--- src/rtl/layer1_result_ctrl_pkg.sv ---
// Shared types and constants for the layer-1 result buffer controller.
package layer1_result_ctrl_pkg;

    typedef enum logic [1:0] {
        IDLE = 2'd0,
        FILL = 2'd1,
        DONE = 2'd2
    } l1res_state_t;

    localparam int LAYER2_WIDTH         = 30;
    localparam int LAYER1_OUTPUT_LENGTH = 128;

    // row*30 + col without a multiplier; valid for in-range coordinates only
    function automatic logic [10:0] l1res_lin_idx(input logic [15:0] row, input logic [15:0] col);
        logic [15:0] row_x30;
        row_x30 = (row << 5) - (row << 1);
        return {1'b0, row_x30[9:0]} + col[10:0];
    endfunction

endpackage

--- src/rtl/layer1_result_ctrl_raster_cnt.sv ---
// Raster-order write position: column/row coordinates plus linear entry count.
module l1res_raster_cnt #(
    parameter int WIDTH = 30
) (
    input  logic        clk,
    input  logic        rst,
    input  logic        clr,
    input  logic        inc,
    output logic [15:0] row,
    output logic [15:0] col,
    output logic [10:0] cnt
);

    logic [15:0] row_q, row_d;
    logic [15:0] col_q, col_d;
    logic [10:0] cnt_q, cnt_d;

    always_comb begin
        row_d = row_q;
        col_d = col_q;
        cnt_d = cnt_q;
        if (clr) begin
            row_d = '0;
            col_d = '0;
            cnt_d = '0;
        end else if (inc) begin
            cnt_d = cnt_q + 11'd1;
            if (col_q == 16'(WIDTH - 1)) begin
                col_d = '0;
                row_d = row_q + 16'd1;
            end else begin
                col_d = col_q + 16'd1;
            end
        end
    end

    always_ff @(posedge clk or posedge rst) begin
        if (rst) begin
            row_q <= '0;
            col_q <= '0;
            cnt_q <= '0;
        end else begin
            row_q <= row_d;
            col_q <= col_d;
            cnt_q <= cnt_d;
        end
    end

    assign row = row_q;
    assign col = col_q;
    assign cnt = cnt_q;

endmodule

--- src/rtl/layer1_result_ctrl.sv ---
// Write sequencer and read-after-write guard for the layer-1 result SRAM.
module layer1_result_ctrl
    import layer1_result_ctrl_pkg::*;
#(
    parameter int WIDTH  = LAYER2_WIDTH,
    parameter int DATA_W = LAYER1_OUTPUT_LENGTH
) (
    input  logic              clk,
    input  logic              rst,
    input  logic              start,
    input  logic              in_valid,
    output logic              in_ready,
    input  logic [DATA_W-1:0] in_data,
    output logic              save_enable,
    output logic [15:0]       save_row_addr,
    output logic [15:0]       save_col_addr,
    output logic [DATA_W-1:0] layer1_result_store_data_in,
    input  logic              rd_req,
    input  logic [15:0]       rd_row,
    input  logic [15:0]       rd_col,
    output logic              rd_grant,
    output logic              rd_err,
    output logic              rd_data_valid,
    output logic [15:0]       read_row_addr,
    output logic [15:0]       read_col_addr,
    output logic              layer1_result_read_signal,
    output logic              busy,
    output logic              done
);

    localparam logic [10:0] LAST_IDX = 11'(WIDTH * WIDTH - 1);
    localparam logic [15:0] WIDTH16  = 16'(WIDTH);

    l1res_state_t state_q, state_d;
    logic [15:0]  read_row_q, read_row_d;
    logic [15:0]  read_col_q, read_col_d;
    logic         issue_q, issue_d;
    logic         rsig_q, rsig_d;
    logic         valid_q, valid_d;

    logic         accept;
    logic         in_range;
    logic [10:0]  rd_lin;
    logic [10:0]  wr_cnt;

    l1res_raster_cnt #(.WIDTH(WIDTH)) u_raster_cnt (
        .clk (clk),
        .rst (rst),
        .clr (start),
        .inc (accept),
        .row (save_row_addr),
        .col (save_col_addr),
        .cnt (wr_cnt)
    );

    generate
        if (WIDTH == 30) begin : g_lin_shift
            assign rd_lin = l1res_lin_idx(rd_row, rd_col);
        end else begin : g_lin_mul
            assign rd_lin = 11'(rd_row * WIDTH16 + rd_col);
        end
    endgenerate

    assign in_ready    = (state_q == FILL) && !start;
    assign accept      = in_valid && in_ready;
    assign save_enable = accept;
    assign layer1_result_store_data_in = in_data;

    // An entry is readable once counted in wr_cnt, i.e. the cycle after its write.
    assign in_range = (rd_row < WIDTH16) && (rd_col < WIDTH16);
    assign rd_err   = rd_req && !in_range;
    assign rd_grant = rd_req && in_range &&
                      ((state_q == DONE) || ((state_q == FILL) && (rd_lin < wr_cnt)));

    always_comb begin
        state_d = state_q;
        if (start) begin
            state_d = FILL;
        end else if ((state_q == FILL) && accept && (wr_cnt == LAST_IDX)) begin
            state_d = DONE;
        end
        read_row_d = rd_grant ? rd_row : read_row_q;
        read_col_d = rd_grant ? rd_col : read_col_q;
        issue_d    = rd_grant;
        // Output enable spans the address cycle and the data-valid cycle.
        rsig_d     = rd_grant || issue_q;
        valid_d    = issue_q;
    end

    always_ff @(posedge clk or posedge rst) begin
        if (rst) begin
            state_q    <= IDLE;
            read_row_q <= '0;
            read_col_q <= '0;
            issue_q    <= 1'b0;
            rsig_q     <= 1'b0;
            valid_q    <= 1'b0;
        end else begin
            state_q    <= state_d;
            read_row_q <= read_row_d;
            read_col_q <= read_col_d;
            issue_q    <= issue_d;
            rsig_q     <= rsig_d;
            valid_q    <= valid_d;
        end
    end

    assign read_row_addr             = read_row_q;
    assign read_col_addr             = read_col_q;
    assign layer1_result_read_signal = rsig_q;
    assign rd_data_valid             = valid_q;
    assign busy                      = (state_q == FILL);
    assign done                      = (state_q == DONE);

endmodule

--- config.mk ---
export PLATFORM = asap7
export DESIGN_NAME = layer1_result_ctrl
export DESIGN_NICKNAME = d
export VERILOG_FILES = /design/src/rtl/layer1_result_ctrl_pkg.sv /design/src/rtl/layer1_result_ctrl_raster_cnt.sv /design/src/rtl/layer1_result_ctrl.sv
export SDC_FILE = /design/constraint.sdc
export NUM_CORES = 1
export LEC_CHECK = 0
export ABC_AREA = 1
export BUFFER_PORTS_ARGS = -buffer_cell BUFx2_ASAP7_75t_R
export CAP_MARGIN = 5
export CORE_UTILIZATION = 40
export CORNER = TC
export CTS_CLUSTER_SIZE = 14
export DETAILED_ROUTE_END_ITERATION = 10
export MAX_ROUTING_LAYER = M5
export PLACE_DENSITY = 0.81
export SYNTH_ARGS = -nofsm -noshare
export SYNTH_HDL_FRONTEND = slang
export SYNTH_HIERARCHICAL = 1
export SYNTH_MINIMUM_KEEP_SIZE = 0
export SYNTH_SLANG_ARGS = --single-unit
--- constraint.sdc ---
# times in ps, capacitances in fF
create_clock -name clk -period 1020 [get_ports clk]
set_input_delay 51 -clock clk [delete_from_list [all_inputs] [get_ports clk]]
set_output_delay 51 -clock clk [all_outputs]
set_load 2 [all_outputs]
Word-level counts from Yosys, hierarchy flattened
Index checks and enable logic that the tools add are counted.
- register bits: 80
- bits in latches: 0
- memory bits (writable): 0
- bits in read-only memories: 0
- input port bits: 165
- output and inout port bits: 200
- memories: 0
- add/subtract/negate cells: 5
- multiply operators: 0
- div/mod/pow operators: 0
- order comparisons: 3
- equal/unequal tests: 4
- shift-type cells: 0
- multiplexer cells: 10
- bitwise gates (word level): 0
- reductions and logical operators: 17
- operators by type and width (cell ; number):
    16-bit 2-to-1 mux ; 6
    16-bit by 1-bit adder with 16-bit output (second input constant) ; 2
    16-bit by 5-bit less-than comparator with 1-bit output (second input constant) ; 2
    11-bit 2-to-1 mux ; 2
    16-bit by 5-bit equality test with 1-bit output (second input constant) ; 1
    10-bit by 11-bit adder with 11-bit output ; 1
    11-bit by 1-bit adder with 11-bit output (second input constant) ; 1
    11-bit by 10-bit equality test with 1-bit output (second input constant) ; 1
    11-bit less-than comparator ; 1
    10-bit subtractor ; 1
    1-bit logical AND ; 9
    2-bit nonzero test ; 3
    2-bit 2-to-1 mux ; 2
    2-bit by 1-bit equality test with 1-bit output (second input constant) ; 1
    2-bit equality test (second input constant) ; 1
    1-bit logical NOT ; 2
    1-bit logical OR ; 2
    2-bit AND reduction ; 1

Depth between registers and ports, before layout
Gate-level depths: netlist of the first run.
- depth after elaboration: 7
- depth in mapped cells: 21
- mapped depth without buffers: 19

By module
Netlist of the first run, hierarchy kept.
- by module, submodules not included (module ; times used ; cells an instance ; area an instance (um2)):
    layer1_result_ctrl ; 1 ; 516 ; 55.637
    l1res_raster_cnt ; 1 ; 349 ; 44.571

Worst setup path before layout of the first run
OpenSTA, ideal clock, no wires.
- kind: input -> output
- start point: in rd_row[0]
- end point: out rd_grant
- arrival: 493.1 ps
- slack: 475.9 ps
- cell stages on the path: 18
- buffers on the path: 2
- cells stage by stage: BUFx6f > XNOR2x2 > FAx1 > INVx1 > FAx1 > FAx1 > OAI21x1 > OAI21x1 > INVx2 > NAND2x1 > AOI21x1 > NOR2x1 > OAI21x1 > NAND2x1 > NOR2x1 > OAI21x1 > AOI21x1 > BUFx4f
- cells in the longest elaborated chain, start to end: 6
- ends and longest elaborated chain (what ; RTL line ; text):
    start: declaration ; layer1_result_ctrl.sv:19 ; input logic [15:0] rd_row,
    10-bit subtractor ; layer1_result_ctrl_pkg.sv:16 ; row_x30 = (row << 5) - (row << 1);
    10-bit by 11-bit adder with 11-bit output ; layer1_result_ctrl_pkg.sv:17 ; return {1'b0, row_x30[9:0]} + col[10:0];
    11-bit less-than comparator ; layer1_result_ctrl.sv:73 ; ((state_q == DONE) || ((state_q == FILL) && (rd_lin < wr_cnt)));
    1-bit logical AND ; layer1_result_ctrl.sv:73 ;
    1-bit logical OR ; layer1_result_ctrl.sv:73 ;
    1-bit logical AND * ; layer1_result_ctrl.sv:72 ; assign rd_grant = rd_req && in_range &&
    end: declaration ; layer1_result_ctrl.sv:21 ; output logic rd_grant,
Mark *: on every way between the ends. The rest lies on a longest branch, timed or not.

Final worst setup path of the first run
Ends and elaborated chain as after synthesis.

==> flow_summary.toml, run 1 <==
[logic_synthesis]
ys.flop_type = "DFFASRHQNx1"
synth_cell_types = 39
postSynth.asyncResetShare_pct = 100
synthTopCellsByArea = "DFFASRHQNx1, NAND2x1, NOR2x1, BUFx2, OAI21x1"
synth_common_cells = "INVx1, BUFx2, NAND2x1, NOR2x1, DFFASRHQNx1"
yosys.cell_count.top_type = "INVx1"
synth_top_area_cell = "DFFASRHQNx1"
yosysWarnings = 33
seq_area_frac_synth_pct = 30.3
syn-instance-count = 865
synth_seq_cells = 80
syn_area_um2 = 100
synth_top_area_share_pct = 30.3
syn_area_per_cell_um2 = 0.116

[critical_path]
reg2regPathDepth = 17
path_delay_family = "compound AO/OA/AOI/OAI gates"
cp_slowest_cell = "FAx1"
crit_type = "in -> out"
ff2ff_setup_slack_ps = 592
worstPathArrival_ps = 587
critPathBufInv = 5
r2r-start = "u_raster_cnt/cnt[1]"
startpoint_type = "input pin"
cp.depth = 19
endpoint_kind = "output pin"
cp-startpoint = "rd_row[0]"
rr_endpoint = "read_col_addr[0]"
crit_top_cell = "OAI21x1"
crit_fanout = 12
crit_path_end = "rd_grant"
worstPathCellList = "BUFx2 > XNOR2x2 > FAx1 > INVx1 > FAx1 > FAx1 > OAI21x1 > OAI21x1 > INVx2 > NAND2x1 > AOI21x1 > NOR2x1 > OAI21x1 > NAND2x1 > NOR2x1 > OAI21x1 > AOI21x1 > BUFx10 > BUFx2"
worstPathRequired_ps = 969
max_stage_delay_ps = 59

[timing]
period_share_pct = 62.6
slew_headroom_pct = 51.3
hold_ws_ps = 8.20
min_period_ps = 638
finalMaxSlewViolations = 0
fin_worst_skew_ps = 5.04
setup_ws_ps = 382
finalSetupTns_ps = 0
max_freq_mhz = 1570
setup_viol = 0
rsz0062_at_grt = "false"
hold_violations = 0
tightest_slew_ps = 156

[placement]
placedInstanceArea_um2 = 104
dp.cells = 1024
port_buffers = 108
globalplace.congestion = 0.600
dp_hpwl_um = 1430
place_ws_ps = 325

[power_and_ir_drop]
cellPowerDensity_mw_per_mm2 = 1820
vdd_drop_max_v = 0.000799
p_leak_nw = 78.1
total_power_uw = 192

[routing]
drt-vias-per-instance = 6.31
wl_per_cell_um = 1.68
routed_wl_um = 1750
first_pass_iters = 4
ant_nets = 0
drtIter0Drc = 103
vias = 6566
drcViolationCount = 0

[cts]
cts-htree-levels = 3
clkSinkCount = 80
cts_buffers = 9
cts_buffer_depth = 2
clk_latency_ps = 65
cts-resized-gates = 0
postCtsHoldBufs = 0
cts_root_buf = "BUFx4"
cts_setup_buffers = 0
tritoncts = "done"
clk_pin_slew_worst_paths_ps = 24

[die]
core_area_um2 = 247
start_util_pct = 40.6
die_area_um2 = 318
dieHeight_um = 17.8
ios = 365
num_rows = 58
fp.dieW_um = 17.8

[grt]
grt_max_degree = 44
grt_first_pass_wirelength_um = 2890
grt_usage_pct = 8.80
grt_pass1_vias = 6384
grt_overflow_total = 0

[cells_and_area]
finalNetCount = 1088
final_cells = 1041
diodes = 0
fin_util_pct = 42.8
final_area_um2 = 106
post_route_cells_drive_above_1_share_pct = 22.9
area.growth.synth_to_final_pct = 5.35

[run]
drv_cap = 0

[outcome]
status = "completed"

[min_path]
min_path_type = "in -> reg"
-- registers in the layout (all words and copies together), names as in the netlist --
| name | cells |
|---|---|
| issue_q | 1 |
| layer1_result_read_signal | 1 |
| rd_data_valid | 1 |
| read_col_addr | 16 |
| read_row_addr | 16 |
| state_q | 2 |
| u_raster_cnt/cnt | 11 |
| u_raster_cnt/col | 16 |
| u_raster_cnt/row | 16 |
-- cell families (layout without fill, tap and decap cells) --
| family | Yosys count | count (layout) | synth area share (%) |
|---|---|---|---|
| AO/OA/AOI/OAI | 136 | 136 | 15.4 |
| XOR/XNOR | 25 | 25 | 4.00 |
| adder cells (fa/ha/maj) | 5 | 5 | 0.873 |
| buffers and inverters | 292 | 274 | 17.9 |
| flip-flops | 80 | 80 | 30.3 |
| other | 2 | 80 | 0.0873 |
| AND/OR/NAND/NOR | 325 | 325 | 31.6 |
-- worst reg2reg max path, delay by kind of cell (launching register included) --
| kind | cells | stage delay [ps] |
|---|---|---|
| AO/OA/AOI/OAI | 9 | 145 |
| buffers and inverters | 3 | 97 |
| flip-flops | 1 | 79 |
| AND/OR/NAND/NOR | 5 | 91 |
-- power by group --
group	switching, mW	internal, mW	leakage (nW)
sequential	0.00341	0.0631	12.9
clock	0.0330	0.0238	1.90
combinational	0.0434	0.0250	63.4
total	0.0799	0.112	78.1
-- layout by cell type (no fill, tap or decap), types with 3 or more instances in the layout --
cell / n
NAND2x1: 117
NAND2x2: 4
BUFx4: 9
INVx1: 140
DFFASRHQNx1: 80
INVx2: 4
INVx3: 3
AND3x1: 17
OR4x1: 4
XOR2x2: 19
NOR2x1: 111
AND4x1: 4
AO21x1: 15
NAND3x1: 18
NOR2x2: 7
BUFx2: 110
TIEHIx1: 80
OA21x2: 9
BUFx3: 4
OAI21x1: 66
AND2x2: 24
AOI21x1: 42
FAx1: 3
XNOR2x2: 6
NOR3x1: 7
-- area by class of cell --
cell class                 count  area (um2)
clock inverter                 4       0.335
tie                           80        3.50
multi-input combinational    491        51.9
tap                          116        3.38
timing repair buffer         113        8.43
fill                        1227         141
inverter                     145        6.43
sequential                    80        30.3
clock buffer                  12        1.27
-- worst min-delay path by stage --
stage	slack, ps	endpoint	depth (start not counted)	from
final	8	read_col_addr[3]	3	rd_col[3]
after global routing	4	read_col_addr[3]	3	rd_col[3]
after CTS	5	read_col_addr[3]	3	rd_col[3]
after detailed placement	56	rd_data_valid	1	issue_q
after global placement	56	rd_data_valid	1	issue_q
after floorplan	53	rd_data_valid	1	issue_q
-- per-layer routing --
| layer | up-vias | wire, um | global-route usage (%) |
|---|---|---|---|
| M7 | - | 0 | - |
| M6 | 0 | 0 | - |
| M5 | 0 | 113 | 2.72 |
| M4 | 353 | 123 | 1.77 |
| M3 | 256 | 862 | 14.0 |
| M2 | 3413 | 651 | 14.5 |
| M1 | 2544 | - | - |
(Power assumes the default switching activity.)
==> run 2: changes to the inputs <==
--- a/config.mk
+++ b/config.mk
@@ -13,7 +13,7 @@
 export CTS_CLUSTER_SIZE = 14
 export DETAILED_ROUTE_END_ITERATION = 10
 export MAX_ROUTING_LAYER = M5
-export PLACE_DENSITY = 0.81
+export PLACE_DENSITY = 0.84
 export SYNTH_ARGS = -nofsm -noshare
 export SYNTH_HDL_FRONTEND = slang
 export SYNTH_HIERARCHICAL = 1
==> constraint.sdc (replaced) <==
# times in ps, capacitances in fF
create_clock -name clk -period 574 [get_ports clk]
set_input_delay 28.7 -clock clk [delete_from_list [all_inputs] [get_ports clk]]
set_output_delay 28.7 -clock clk [all_outputs]
set_load 2 [all_outputs]
==> run 2 against run 1 <==
Largest power group unchanged. Critical endpoint unchanged. Clock skew about the same. Highest routed layer unchanged. Utilization up 0.39 points. Critical path type unchanged. Critical path depth up 1. Cell count up 1.1%. Sequential cell count unchanged. First-iteration DRC count down 13%. Cell area up 0.91%.
==> flow_summary.toml, run 2 (synthesis results as in run 1) <==
[cts]
cts_root_buf = "BUFx4"
cts_setup_buffers = 0
clk_latency_ps = 65
postCtsHoldBufs = 9
tritoncts = "done"
cts-htree-levels = 3
cts_buffer_depth = 2
clkSinkCount = 80
cts-resized-gates = 0
clk_pin_slew_worst_paths_ps = 25
cts_buffers = 9

[placement]
globalplace.congestion = 0.633
dp_hpwl_um = 1440
dp.cells = 1028
port_buffers = 108
place_ws_ps = 26.9

[timing]
finalMaxSlewViolations = 0
period_share_pct = 96.1
finalSetupTns_ps = 0
setup_viol = 0
hold_ws_ps = 3.19
slew_headroom_pct = 51.2
fin_worst_skew_ps = 5.01
min_period_ps = 552
hold_violations = 0
tightest_slew_ps = 156
max_freq_mhz = 1810
setup_ws_ps = 22.4
rsz0062_at_grt = "false"

[power_and_ir_drop]
combPwrFrac_pct = 35.5
p_int_uw = 204
cellPowerDensity_mw_per_mm2 = 3260
vdd_drop_max_v = 0.00123
netSwitchingFraction_pct = 41.2
p_clk_share_pct = 30.4
power.share.sequential_pct = 34.1
p_switching_uw = 143
p_leak_nw = 79.1

[cells_and_area]
fin_util_pct = 43.1
diodes = 0
final_cell_mix = "INVx1, NAND2x1, BUFx2, NOR2x1"
post_route_cells_drive_above_1_share_pct = 23.8
fillers = 1243
area.growth.synth_to_final_pct = 6.31
final_cells = 1052
final_common_cell = "INVx1"
finalNetCount = 1100

[critical_path]
r2r-start = "u_raster_cnt/cnt[1]"
critPathBufInv = 7
worstPathArrival_ps = 523
worstPathRequired_ps = 545
cp_slowest_cell = "XNOR2x2"
path_delay_family = "buffers and inverters"
crit_top_cell = "AOI21x1"
cp-startpoint = "rd_row[0]"
worstPathCellList = "BUFx2 > BUFx2 > XNOR2x2 > FAx1 > INVx1 > FAx1 > INVx1 > NOR3x1 > OAI21x1 > AOI21x1 > NAND2x1 > AOI21x1 > INVx1 > OAI21x1 > XOR2x2 > AOI21x1 > OAI21x1 > AOI21x1 > BUFx10 > BUFx2"
max_stage_delay_ps = 44
crit_fanout = 34
ff2ff_setup_slack_ps = 173
startpoint_type = "input pin"
reg2regPathDepth = 17
rr_endpoint = "read_row_addr[2]"
crit_type = "in -> out"
endpoint_kind = "output pin"

[grt]
grt_max_degree = 44
grt_first_pass_wirelength_um = 2910
grt_overflow_total = 0
grt_pass1_vias = 6284
grt_usage_pct = 8.95

[die]
ios = 365
fp.dieW_um = 17.8
start_util_pct = 40.6
core_area_um2 = 247
num_rows = 58
die_area_um2 = 318
dieHeight_um = 17.8

[outcome]
status = "completed"

[routing]
drt-vias-per-instance = 6.35
vias = 6678
ant_nets = 0
routed_wl_um = 1790
wl_per_cell_um = 1.70
first_pass_iters = 3
drtIter0Drc = 90
drcViolationCount = 0

[run]
drv_cap = 0

[min_path]
min_from = "start"
whs_path_depth = 2
min_path_type = "in -> reg"
hold_path_end = "u_raster_cnt/cnt[7]"
-- run 2: layer usage --
metal | global-route usage (%) | vias to the layer above | wire, um
M5 | 2.85 | 0 | 122
M2 | 15.0 | 3480 | 642
M7 | - | - | 0
M3 | 13.9 | 291 | 881
M1 | - | 2567 | -
M4 | 1.88 | 340 | 139
M6 | - | 0 | 0
-- run 2: per-stage QoR --
step / instance area [um2] / power [mW]
after floorplan: 104 / 0.250
after global placement: 104 / 0.243
after detailed placement: 104 / 0.244
after CTS: 107 / 0.349
after global routing: 107 / 0.361
final: 107 / 0.347
-- run 2: final cells by class --
cell class / instances / area [um2] / area share, %
clock buffer: 11 / 1.33 / 1.25
sequential: 80 / 30.3 / 28.5
tap: 116 / 3.38 / 3.18
tie: 80 / 3.50 / 3.28
timing repair buffer: 125 / 9.35 / 8.77
multi-input combinational: 491 / 51.9 / 48.7
clock inverter: 4 / 0.321 / 0.301
inverter: 145 / 6.43 / 6.04
-- run 2: worst max-delay path by stage --
stage          cells past startpoint                to
2_1_floorplan                     20  read_col_addr[0]
3_3_place_gp                      19  read_row_addr[2]
3_5_place_dp                      19  read_row_addr[2]
4_1_cts                           20          rd_grant
5_1_grt                           20          rd_grant
6_report                          20          rd_grant
-- run 2: worst reg2reg max path, stage delays in order (launching register included) --
cell,delay (ps)
DFFASRHQNx1,77
INVx1,21
INVx1,16
OA21x2,24
AOI21x1,10
OAI21x1,16
NAND2x1,11
AOI21x1,17
INVx1,12
AOI21x1,14
OAI21x1,12
NOR2x1,14
OAI21x1,12
NAND2x1,14
AOI21x1,11
OAI21x1,59
NAND2x1,25
NAND2x1,18
-- run 2: power by group through the flow --
stage	combinational [mW]	sequential [mW]	clock (mW)
global placement	0.121	0.122	0
detailed placement	0.123	0.121	0
finish	0.123	0.118	0.106
floorplan	0.130	0.120	0
global route	0.130	0.119	0.113
CTS	0.124	0.118	0.107
